**config.mk**
```make
export PLATFORM = ihp-sg13g2
export DESIGN_NAME = uart_rx_flat
export DESIGN_NICKNAME = d
export VERILOG_FILES = /design/src/rtl/uart_rx_if.sv /design/src/rtl/uart_rx.sv /design/src/flat_wrapper.sv
export SDC_FILE = /design/constraint.sdc
export NUM_CORES = 1
export LEC_CHECK = 0
export BUFFER_PORTS_ARGS = -buffer_cell sg13g2_buf_2
export CAP_MARGIN = 5
export CORE_UTILIZATION = 46
export CTS_BUF_LIST = sg13g2_buf_2 sg13g2_buf_4 sg13g2_buf_8
export CTS_CLUSTER_DIAMETER = 50
export DETAILED_ROUTE_END_ITERATION = 12
export PLACE_DENSITY = 0.66
export REMOVE_ABC_BUFFERS = 1
export SETUP_SLACK_MARGIN = 0.1
export SLEW_MARGIN = 20
export SYNTH_ARGS = -nofsm -noshare
export SYNTH_HDL_FRONTEND = slang
export SYNTH_SLANG_ARGS = --single-unit
export TNS_END_PERCENT = 30
```
**constraint.sdc**
```tcl
create_clock -name clk -period 2.5 [get_ports clk]
set_input_delay 0.625 -clock clk [delete_from_list [all_inputs] [get_ports clk]]
set_output_delay 0.625 -clock clk [all_outputs]
set_load 0.02 [all_outputs]
```
**src/rtl/uart_rx_if.sv**
```systemverilog
// Serial-line and received-word signals of the UART receiver.
// The master side drives the line and oversample tick; the slave side is the receiver.
interface uart_rx_if #(
  parameter int unsigned NBITS = 8
);
  logic             rx;
  logic             rx_clk;
  logic [NBITS-1:0] orx_data;
  logic             rx_done;
  logic             rx_frame_err;

  modport master (
    output rx,
    output rx_clk,
    input  orx_data,
    input  rx_done,
    input  rx_frame_err
  );

  modport slave (
    input  rx,
    input  rx_clk,
    output orx_data,
    output rx_done,
    output rx_frame_err
  );
endinterface

```
**src/rtl/uart_rx.sv**
```systemverilog
// UART receiver: 16x oversampled, 2-flop synchronised input, LSB first, one stop bit.
// Define UART_RX_FRAME_ERR_EN to reject frames whose stop bit is sampled low.
module uart_rx #(
  parameter int unsigned NBITS = 8
) (
  input logic      clk,
  input logic      rstn,
  uart_rx_if.slave bus_io
);

  localparam int unsigned BitW = (NBITS > 1) ? $clog2(NBITS) : 1;

  typedef enum logic [1:0] {StIdle, StStart, StData, StStop} state_e;

  state_e           state_q, state_d;
  logic [3:0]       tick_q, tick_d;
  logic [BitW-1:0]  bit_q, bit_d;
  logic [NBITS-1:0] shift_q, shift_d;
  logic [NBITS-1:0] data_q, data_d;
  logic             done_q, done_d;
  logic             rx_meta_q, rx_s_q;

`ifdef UART_RX_FRAME_ERR_EN
  logic ferr_q, ferr_d;
`endif

  always_ff @(posedge clk) begin
    if (!rstn) begin
      rx_meta_q <= 1'b1;
      rx_s_q    <= 1'b1;
      state_q   <= StIdle;
      tick_q    <= '0;
      bit_q     <= '0;
      shift_q   <= '0;
      data_q    <= '0;
      done_q    <= 1'b0;
`ifdef UART_RX_FRAME_ERR_EN
      ferr_q    <= 1'b0;
`endif
    end else begin
      rx_meta_q <= bus_io.rx;
      rx_s_q    <= rx_meta_q;
      state_q   <= state_d;
      tick_q    <= tick_d;
      bit_q     <= bit_d;
      shift_q   <= shift_d;
      data_q    <= data_d;
      done_q    <= done_d;
`ifdef UART_RX_FRAME_ERR_EN
      ferr_q    <= ferr_d;
`endif
    end
  end

  always_comb begin
    state_d = state_q;
    tick_d  = tick_q;
    bit_d   = bit_q;
    shift_d = shift_q;
    data_d  = data_q;
    done_d  = 1'b0;
`ifdef UART_RX_FRAME_ERR_EN
    ferr_d  = 1'b0;
`endif

    unique case (state_q)
      // Start detect does not wait for a tick so the bit phase is set by the edge itself.
      StIdle: begin
        if (!rx_s_q) begin
          state_d = StStart;
          tick_d  = '0;
        end
      end

      StStart: begin
        if (bus_io.rx_clk) begin
          if (tick_q == 4'd7) begin
            tick_d  = '0;
            state_d = rx_s_q ? StIdle : StData;
          end else begin
            tick_d = tick_q + 4'd1;
          end
        end
      end

      StData: begin
        if (bus_io.rx_clk) begin
          if (tick_q == 4'd15) begin
            tick_d  = '0;
            shift_d = {rx_s_q, shift_q[NBITS-1:1]};
            if (bit_q == BitW'(NBITS - 1)) begin
              bit_d   = '0;
              state_d = StStop;
            end else begin
              bit_d = bit_q + 1'b1;
            end
          end else begin
            tick_d = tick_q + 4'd1;
          end
        end
      end

      StStop: begin
        if (bus_io.rx_clk) begin
          if (tick_q == 4'd15) begin
            tick_d  = '0;
            state_d = StIdle;
`ifdef UART_RX_FRAME_ERR_EN
            if (rx_s_q) begin
              done_d = 1'b1;
              data_d = shift_q;
            end else begin
              ferr_d = 1'b1;
            end
`else
            done_d = 1'b1;
            data_d = shift_q;
`endif
          end else begin
            tick_d = tick_q + 4'd1;
          end
        end
      end

      default: state_d = StIdle;
    endcase
  end

  assign bus_io.orx_data = data_q;
  assign bus_io.rx_done  = done_q;
`ifdef UART_RX_FRAME_ERR_EN
  assign bus_io.rx_frame_err = ferr_q;
`else
  assign bus_io.rx_frame_err = 1'b0;
`endif

endmodule

```
**src/flat_wrapper.sv**
```systemverilog
// flat-port wrapper written by rule: the top's interface ports become plain ports
module uart_rx_flat 
#(
  parameter int unsigned NBITS = 8
)
  (clk, rstn, bus_io_rx, bus_io_rx_clk, bus_io_orx_data, bus_io_rx_done, bus_io_rx_frame_err);
  uart_rx_if #(.NBITS(NBITS)) bus_io_i ();
  input logic clk;
  input logic rstn;
  input wire logic [$bits(bus_io_i.rx)-1:0] bus_io_rx;
  input wire logic [$bits(bus_io_i.rx_clk)-1:0] bus_io_rx_clk;
  output wire logic [$bits(bus_io_i.orx_data)-1:0] bus_io_orx_data;
  output wire logic [$bits(bus_io_i.rx_done)-1:0] bus_io_rx_done;
  output wire logic [$bits(bus_io_i.rx_frame_err)-1:0] bus_io_rx_frame_err;
  assign bus_io_i.rx = bus_io_rx;
  assign bus_io_i.rx_clk = bus_io_rx_clk;
  assign bus_io_orx_data = bus_io_i.orx_data;
  assign bus_io_rx_done = bus_io_i.rx_done;
  assign bus_io_rx_frame_err = bus_io_i.rx_frame_err;
  uart_rx #(.NBITS(NBITS)) u_core (.clk(clk), .rstn(rstn), .bus_io(bus_io_i));
endmodule
```
**ihp-sg13g2_excerpts/config.mk**
```make
# From ihp-sg13g2/config.mk (excerpt)
# The design's config.mk overrides what is set with ?=.
export DONT_USE_CELLS += \
sg13g2_lgcp_1 \
sg13g2_sighold \
sg13g2_slgcp_1 \
sg13g2_dfrbp_2
export MIN_ROUTING_LAYER    ?= Metal2
export MAX_ROUTING_LAYER    ?= Metal5
```
**ihp-sg13g2_excerpts/tech.lef**
```lef
# From ihp-sg13g2/lef/sg13g2_tech.lef (excerpt)
LAYER Metal1
  TYPE ROUTING ;
  DIRECTION HORIZONTAL ;
  PITCH 0.42 ;
  WIDTH 0.16 ;
END Metal1
LAYER Metal2
  TYPE ROUTING ;
  DIRECTION VERTICAL ;
  PITCH 0.48 ;
  WIDTH 0.20 ;
END Metal2
LAYER Metal3
  TYPE ROUTING ;
  DIRECTION HORIZONTAL ;
  PITCH 0.42 ;
  WIDTH 0.20 ;
END Metal3
LAYER Metal4
  TYPE ROUTING ;
  DIRECTION VERTICAL ;
  PITCH 0.48 ;
  WIDTH 0.20 ;
END Metal4
LAYER Metal5
  TYPE ROUTING ;
  DIRECTION HORIZONTAL ;
  PITCH 0.42 ;
  WIDTH 0.20 ;
END Metal5
# From ihp-sg13g2/lef/sg13g2_stdcell.lef (excerpt)
SITE CoreSite
  CLASS CORE ;
  SIZE 0.48 BY 3.78 ;
END CoreSite
```
**ihp-sg13g2_excerpts/setRC.tcl**
```tcl
# From ihp-sg13g2/setRC.tcl (excerpt)
# kohm/um and pF/um, for estimates until the routed wires are extracted.
set_layer_rc -layer Metal2 -resistance 2.53519E-03 -capacitance 1.69121E-04
set_layer_rc -layer Metal3 -resistance 1.54329E-03 -capacitance 1.82832E-04
set_layer_rc -layer Metal4 -resistance 6.31424E-04 -capacitance 1.66454E-04
set_layer_rc -layer Metal5 -resistance 6.84051E-04 -capacitance 8.57431E-05
set_wire_rc -signal -resistance 2.07259E-03 -capacitance 1.73072E-04
set_wire_rc -clock -resistance 2.48603E-03 -capacitance 1.44812E-04
```
**ihp-sg13g2_excerpts/cells.lib**
```liberty
/* Excerpt of the cell library that the flow read, with its values unchanged. It holds, for a
   selection of cell families, the type with the most total area after synthesis. It also covers
   part of the worst setup path after synthesis. Delay tables are given for some arcs of that path.
   Other cells, attributes and tables are omitted. */
/* ihp-sg13g2/lib/sg13g2_stdcell_typ_1p20V_25C.lib */
library (sg13g2_stdcell_typ_1p20V_25C) {
  delay_model : table_lookup;
  capacitive_load_unit (1,pf);
  leakage_power_unit : "1pW";
  time_unit : "1ns";
  voltage_unit : "1V";
  nom_temperature : 25;
  nom_voltage : 1.2;
  operating_conditions (sg13g2_stdcell_typ_1p20V_25C) {
    process : 1;
    temperature : 25;
    voltage : 1.2;
  }
  lu_table_template (TIMING_DELAY_7x7ds1) {
    variable_1 : input_net_transition;
    variable_2 : total_output_net_capacitance;
  }
  cell (sg13g2_a21oi_1) {
    area : 9.072;
    cell_leakage_power : 114.477;
    pin (Y) {
      direction : "output";
      function : "!((A1*A2)+B1)";
      max_capacitance : 0.3;
      timing () {
        related_pin : "A2";
        timing_sense : negative_unate;
        timing_type : combinational;
        cell_fall (TIMING_DELAY_7x7ds1) {
          index_1 ("0.0186, 0.0966, 0.174, 0.3294, 0.6408, 1.263, 2.5074");
          index_2 ("0.001, 0.0234, 0.039, 0.0648, 0.108, 0.18, 0.3");
          values ( \
            "0.0437264, 0.138243, 0.202253, 0.307777, 0.484323, 0.777835, 1.26719", \
            "0.0725252, 0.175583, 0.240124, 0.345771, 0.522307, 0.816419, 1.30523", \
            "0.0914559, 0.207923, 0.275062, 0.381905, 0.558629, 0.85247, 1.34211", \
            "0.117786, 0.261257, 0.336195, 0.449849, 0.629933, 0.924408, 1.41415", \
            "0.153592, 0.344823, 0.436272, 0.566693, 0.762833, 1.06775, 1.55973", \
            "0.200996, 0.46861, 0.587389, 0.752247, 0.983912, 1.32493, 1.84301", \
            "0.265774, 0.637842, 0.805929, 1.027, 1.32473, 1.73945, 2.33171" \
          );
        }
      }
    }
    pin (A1) {
      direction : "input";
      capacitance : 0.00301392;
    }
    pin (A2) {
      direction : "input";
      capacitance : 0.00304949;
    }
    pin (B1) {
      direction : "input";
      capacitance : 0.00287829;
    }
  }
  cell (sg13g2_and2_1) {
    area : 9.072;
    cell_leakage_power : 137.61;
    pin (X) {
      direction : "output";
      function : "(A*B)";
      max_capacitance : 0.3;
    }
    pin (A) {
      direction : "input";
      capacitance : 0.00254256;
    }
    pin (B) {
      direction : "input";
      capacitance : 0.00253612;
    }
  }
  cell (sg13g2_buf_8) {
    area : 23.5872;
    pin (X) {
      direction : "output";
      function : "A";
      max_capacitance : 2.4;
      timing () {
        related_pin : "A";
        timing_sense : positive_unate;
        timing_type : combinational;
        cell_rise (TIMING_DELAY_7x7ds1) {
          index_1 ("0.0186, 0.0966, 0.174, 0.3294, 0.6408, 1.263, 2.5074");
          index_2 ("0.001, 0.1872, 0.312, 0.5184, 0.864, 1.44, 2.4");
          values ( \
            "0.0558704, 0.128711, 0.172578, 0.244419, 0.365035, 0.565099, 0.898737", \
            "0.0936785, 0.167695, 0.211413, 0.283443, 0.403843, 0.604508, 0.938082", \
            "0.118276, 0.194256, 0.23788, 0.309986, 0.430223, 0.630608, 0.964049", \
            "0.153844, 0.234287, 0.277558, 0.348997, 0.468887, 0.668695, 1.00243", \
            "0.202884, 0.292883, 0.335451, 0.406911, 0.526009, 0.725633, 1.05896", \
            "0.269509, 0.377137, 0.419155, 0.489546, 0.608051, 0.806617, 1.13888", \
            "0.359444, 0.487487, 0.536873, 0.606497, 0.725066, 0.923544, 1.25452" \
          );
        }
      }
    }
    pin (A) {
      direction : "input";
      capacitance : 0.00856578;
    }
  }
  cell (sg13g2_dfrbpq_1) {
    area : 48.9888;
    cell_leakage_power : 510.516;
    pin (Q) {
      direction : "output";
      function : "IQ";
      max_capacitance : 0.3;
    }
    pin (CLK) {
      direction : "input";
      capacitance : 0.00276968;
    }
    pin (D) {
      direction : "input";
      capacitance : 0.00141962;
    }
    pin (RESET_B) {
      direction : "input";
      capacitance : 0.00508666;
    }
    ff (IQ,IQN) {
      clear : "RESET_B'";
      clocked_on : "CLK";
      next_state : "D";
    }
  }
  cell (sg13g2_mux2_1) {
    area : 18.144;
    cell_leakage_power : 246.339;
    pin (X) {
      direction : "output";
      function : "(!S*A0)+(S*A1)";
      max_capacitance : 0.3;
    }
    pin (A0) {
      direction : "input";
      capacitance : 0.00278055;
    }
    pin (A1) {
      direction : "input";
      capacitance : 0.00288461;
    }
    pin (S) {
      direction : "input";
      capacitance : 0.00505031;
    }
  }
  cell (sg13g2_nand2_1) {
    area : 7.2576;
    cell_leakage_power : 81.2456;
    pin (Y) {
      direction : "output";
      function : "!(A*B)";
      max_capacitance : 0.3;
    }
    pin (A) {
      direction : "input";
      capacitance : 0.00288593;
    }
    pin (B) {
      direction : "input";
      capacitance : 0.00297812;
    }
  }
}
```
== Word level (Yosys, flattened, before mapping) ==
Cells that the tools add are included.
Storage, ports and cells
  flip-flop bits (word level): 28
  latch bits: 0
  memory bits (writable): 0
  bits in read-only memories: 0
  input bits: 4
  output and inout port bits: 10
  word-level logic and storage cells: 50
  memories kept: 0
Operators by class
  add/sub/neg operators: 2
  multiply operators: 0
  div/mod/pow operators: 0
  $lt $le $gt $ge: 0
  eq/ne operators: 15
  shift-type cells: 0
  mux-type cells: 18
  bitwise operators: 0
  reductions and logical operators: 7
Operator list (number)
  two-way mux 4 bit: 5
  two-way mux 2 bit: 9
  case mux 4 bit (3 select lines): 1
  AND reduction 3 bit: 4
  != test 2 x 1 -> 1 bit, second input constant: 5
  != test 2 bit, second input constant: 4
  case mux 2 bit (4 select lines): 1
  AND reduction 8 bit: 1
  adder 4 x 1 -> 4 bit, second input constant: 1
  equality test 2 bit, second input constant: 2
  equality test 4 x 3 -> 1 bit, second input constant: 1
  equality test 4 bit, second input constant: 1
  adder 3 x 1 -> 3 bit, second input constant: 1
  equality test 3 bit, second input constant: 1
  two-way mux 3 bit: 1
  equality test 2 x 1 -> 1 bit, second input constant: 1
  zero test 2 bit: 1
  OR reduction 2 bit: 1
  two-way mux 1 bit: 1

== Logic depth before layout (Yosys ltp) ==
  depth after elaboration: 5
  mapped depth: 6
  gate-level depth less buffers: 4

== Worst setup path before layout ==
Ideal clock, no wire load.
  path kind: input -> register
  start: in bus_io_rx_clk
  end: reg u_core.shift_q[4]
  setup time: 0.126 ns
  arrival time: 1.196 ns
  data required time: 2.374 ns
  slack: 1.178 ns
  stages: 5
  path buffers: 1
  path through: nand3_1 > nor3_2 > buf_8 > nand2b_1 > a21oi_1
Between the ends
  word-level cells in the longest chain between the ends: 1
RTL lines
  from (decl): RTL line flat_wrapper.sv:11  | input wire logic [$bits(bus_io_i.rx_clk)-1:0] bus_io_rx_clk;
  AND reduction 3 bit (no line)
  to (signal assigned): RTL line uart_rx.sv:46  | shift_q <= shift_d;
  to (decl): RTL line uart_rx.sv:18  | logic [NBITS-1:0] shift_q, shift_d;
Every way passes these cells.
A chain may end at the register's enable or synchronous reset.

== Final worst setup path ==
Same ends and word-level chain as after synthesis.

== The excerpt's cells in the synthesized netlist ==
Cells by type
  dfrbpq_1: number 28, area 1371.7 µm²
  mux2_1: number 9, area 163.3 µm²
  nand2_1: number 13, area 94.3 µm²
  a21oi_1: number 10, area 90.7 µm²
  and2_1: number 8, area 72.6 µm²
  buf_8: number 2, area 47.2 µm²
  other types (22): number 63, area 620.4 µm²
  total: number 133, area 2460.2 µm²

== Worst setup path after synthesis, arc by arc ==
Ideal clock, no wire load.
Launch
  path kind: input -> register
  input arrival: 0.6250 ns
Arcs
  nand3_1: arc C to Y, edge in and out rise to fall, input transition 0.0000 ns, fanout 3, output load 0.0115 pF, arc delay 0.1138 ns, output arrival 0.7388 ns
  nor3_2: arc B to Y, edge in and out fall to rise, input transition 0.1264 ns, fanout 8, output load 0.0246 pF, arc delay 0.2050 ns, output arrival 0.9439 ns
  buf_8: arc A to X, edge in and out rise to rise, input transition 0.1939 ns, fanout 10, output load 0.0322 pF, arc delay 0.1356 ns, output arrival 1.0795 ns
  nand2b_1: arc A_N to Y, edge in and out rise to rise, input transition 0.0373 ns, fanout 1, output load 0.0031 pF, arc delay 0.0662 ns, output arrival 1.1457 ns
  a21oi_1: arc A2 to Y, edge in and out rise to fall, input transition 0.0306 ns, fanout 1, output load 0.0014 pF, arc delay 0.0500 ns, output arrival 1.1957 ns
At the end point
  arrival time: 1.1957 ns
  data required time: 2.3739 ns
  slack: 1.1782 ns

==> flow_summary_export.csv <==
group,metric,value,unit
clock_network,cts.path.max_buffers,2,
worst_setup_path,startpoint_type,"input pin",
logic_synthesis,synth_cell_types,28,
sta,fin_crit,1.49,ns
clock_network,clk_latency,0.20,ns
sta,grt_setup_unrepaired,"false",
sta,max_clock_freq,0.672,GHz
cells_and_area,n_antenna_cell,0,
power,clkPwrFrac,20.6,%
sta,fin_ws,1.01,ns
power,pwr-share-comb,3.1,%
routing,wl,3.57,mm
die,coreArea,4930,sq um
cells_and_area,finish.net_count,184,
routing,wl_metal4,72,microns
cells_and_area,stdcell_count,178,
logic_synthesis,synth_ff_type,"dfrbpq_1",
sta,fin_skew,0.00543,ns
routing,viasPerCell,5.61,
clock_network,cts_resized,0,
grt,grt_usage,4.51,%
worst_setup_path,path_max_fanout,8,
die,start_util,49.9,%
hold_path,hold_start,"u_core.rx_meta_q$_SDFF_PN1_",
sta,setup_viol,0,
worst_setup_path,path_cells,"buf_2 -> nand3_1 -> nor3_2 -> buf_1 -> buf_1 -> nand2b_1 -> a21oi_1",
clock_network,numCtsBuffers,5,
clock_network,postCtsHoldBufs,0,
grt,grt_pass1_wl,5.98,mm
clock_network,cts_root_buf,"buf_4",
die,rows,18,
hold_path,whs_endpoint,"u_core.rx_s_q$_SDFF_PN1_",
grt,antenna_found_initial,0,
die,die_h,108,microns
sta,max_slew_margin,89.5,%
worst_setup_path,timing.rr.start,"u_core.tick_q[0]$_SDFFE_PN0P_",
power,power_density,285,nW/um^2
run_status,status,"finished, final reports clean",
sta,final-hold-violation-count,0,
power,pwr-share-seq,76.2,%
routing,wl_metal2,1.89,mm
die,ios,14,
routing,drt_pass1_iterations,4,
placed_design,finalWeightedCongestion,0.468,
cells_and_area,utilization,56.7,%
sta,timing.setup.tns,0,ns
flow_run,maxCapViolations,0,
worst_setup_path,cp_common_cell,"buf_1",
cells_and_area,drive_gt1_share,10.7,%
grt,grt_max_degree,9,
hold_path,hp-class,"flip-flop to flip-flop",
worst_setup_path,worst-r2r-cell-count,6,
cells_and_area,fin_area,2800,sq um
routing,drc,0,
logic_synthesis,seq_area_frac_synth,55.8,%
power,p_sw_share,13.8,%
clock_network,h-tree-depth,2,
worst_setup_path,r2r_end,"u_core.shift_q[4]$_SDFFE_PN0P_",
clock_network,postCtsSetupBuffers,0,
routing,routed-wl-metal3,1.60,mm
worst_setup_path,path_class,"input pin to flip-flop",
logic_synthesis,avgSynthCellArea,18.5,sq um
grt,grt_pass1_vias,1005,
logic_synthesis,yosysWarnings,1,
power,power_leakage,144,nW
worst_setup_path,arrival,1.56,ns
clock_network,path_clk_slew,0.05,ns
worst_setup_path,ff2ff_setup_slack,1.24,ns
worst_setup_path,crit_slowest_cell,"nor3_2",
worst_setup_path,cpLargestDelayFamily,"simple AND/OR/NAND/NOR gates",
sta,drv_fanout,0,
worst_setup_path,cp-end-kind,"flip-flop",
grt,overflow,0,
sta,fin_hold_ws,0.276,ns
placed_design,place_area,2730,sq um
die,taps,0,
worst_setup_path,crit_buf_inv,3,
power,p_int,0.686,mW
worst_setup_path,max_stage_delay,0.22,ns
routing,final_antenna_net_count,0,
routing,via_count,999,
power,switching_power,0.110,mW
die,dieWidth,108,microns
sta,tightest_slew,0.263,ns
routing,drt_iter0_markers,87,
clock_network,cts_sinks,28,
routing,wl_per_cell,20.0,microns
placed_design,place_inst,173,
sta,slew_violations,0,
placed_design,pre_cts_ws,0.815,ns
placed_design,hpwl,2.73,mm
logic_synthesis,synth.ff_latch_count,28,
clock_network,cts_tree,"built",
die,die_area,11700,sq um
power,p_total,0.797,mW
logic_synthesis,syn-cell-area,2460,sq um
power,ir_drop,1920,uV
cells_and_area,syn_to_final_growth,13.7,%
sta,fin_crit_sh,59.5,%
worst_setup_path,worstPathRequired,2.57,ns
logic_synthesis,syn_inst,133,
hold_path,hold_path_depth,1,
placed_design,port_buffers,12,
-- logic make-up after synthesis --
kind of cell	after synthesis	share of synthesized area [%]
buf+inv	10	4.65
xor+xnor	5	2.95
simple gates	62	22.3
mux	10	7.45
compound gates	16	6.34
other cells	2	0.590
flops	28	55.8
-- sequential cells by signal, summed over array words and instances, names as in the netlist --
signal                  cells
u_core.bus_io.orx_data      8
u_core.bus_io.rx_done       1
u_core.tick_q               4
u_core.bit_q                3
u_core.rx_meta_q            1
u_core.shift_q              8
u_core.state_q              2
u_core.rx_s_q               1
-- worst max-delay path by stage --
| stage | startpoint | to | slack [ns] | depth (start not counted) |
|---|---|---|---|---|
| 4_1_cts | bus_io_rx_clk | u_core.shift_q[4]$_SDFFE_PN0P_ | 1.02 | 7 |
| 6_report | bus_io_rx_clk | u_core.shift_q[4]$_SDFFE_PN0P_ | 1.01 | 7 |
| 5_1_grt | bus_io_rx_clk | u_core.shift_q[3]$_SDFFE_PN0P_ | 0.87 | 7 |
| 3_3_place_gp | bus_io_rx_clk | u_core.bus_io.orx_data[4]$_SDFFE_PN0P_ | 0.83 | 6 |
| 2_1_floorplan | bus_io_rx_clk | u_core.bus_io.orx_data[0]$_SDFFE_PN0P_ | 1.03 | 4 |
| 3_5_place_dp | bus_io_rx_clk | u_core.shift_q[4]$_SDFFE_PN0P_ | 0.82 | 7 |
-- power groups by stage --
stage	sequential [mW]	combinational, mW	clock (mW)
detailed placement	0.616	0.0239	0
global route	0.607	0.0278	0.187
floorplan	0.616	0.0147	0
finish	0.607	0.0249	0.164
global placement	0.616	0.0231	0
CTS	0.607	0.0240	0.171
-- worst reg2reg max path: stages, from the launching register on --
cell and delay, ns:
dfrbpq_1 0.26, nand3_1 0.17, nor3_2 0.22, buf_1 0.16, buf_1 0.16, nand2b_1 0.10, a21oi_1 0.07
-- per-layer routing --
layer	vias up	track usage, %	share of wire, %
Metal1	540	-	-
Metal2	433	11.7	53
Metal3	26	6.95	45
Metal4	0	0	2.0
Metal5	-	0	0
-- synthesized netlist by cell type (2+ instances only) --
master    number  area [sq um]
inv_1          3          16.3
nand3_1        6          54.4
a21oi_1       10          90.7
nor3_1         4          36.3
mux2_1         9           163
nand4_1        4          43.5
nand2_1       13          94.3
and3_1         2          25.4
nor2_1        10          72.6
nand2b_1      10          90.7
xor2_1         2          29.0
xnor2_1        3          43.5
buf_8          2          47.2
buf_1          3          21.8
o21ai_1        2          18.1
buf_4          2          29.0
and2_1         8          72.6
dfrbpq_1      28          1370
a22oi_1        3          32.5
-- final cells by class --
cell class	count	area, sq um
clock buffer	5	72.6
fill	270	2130
inverter	3	16.3
multi-input combinational	93	960
sequential	28	1370
tie	29	210
timing repair buffer	20	167
-- placed cells by master, fill, tap and decap left out, types with 2 or more instances in the layout --
master,instances
xnor2_1,3
buf_1,8
nand2_1,13
nor3_1,4
nor2_1,10
o21ai_1,2
mux2_1,9
nand3_1,6
dfrbpq_1,28
and2_1,8
a22oi_1,3
a21oi_1,10
inv_1,3
nand2b_1,10
tiehi,28
nand4_1,4
buf_2,12
xor2_1,2
buf_4,5
and3_1,2
Power figures use the tool's default switching activity.
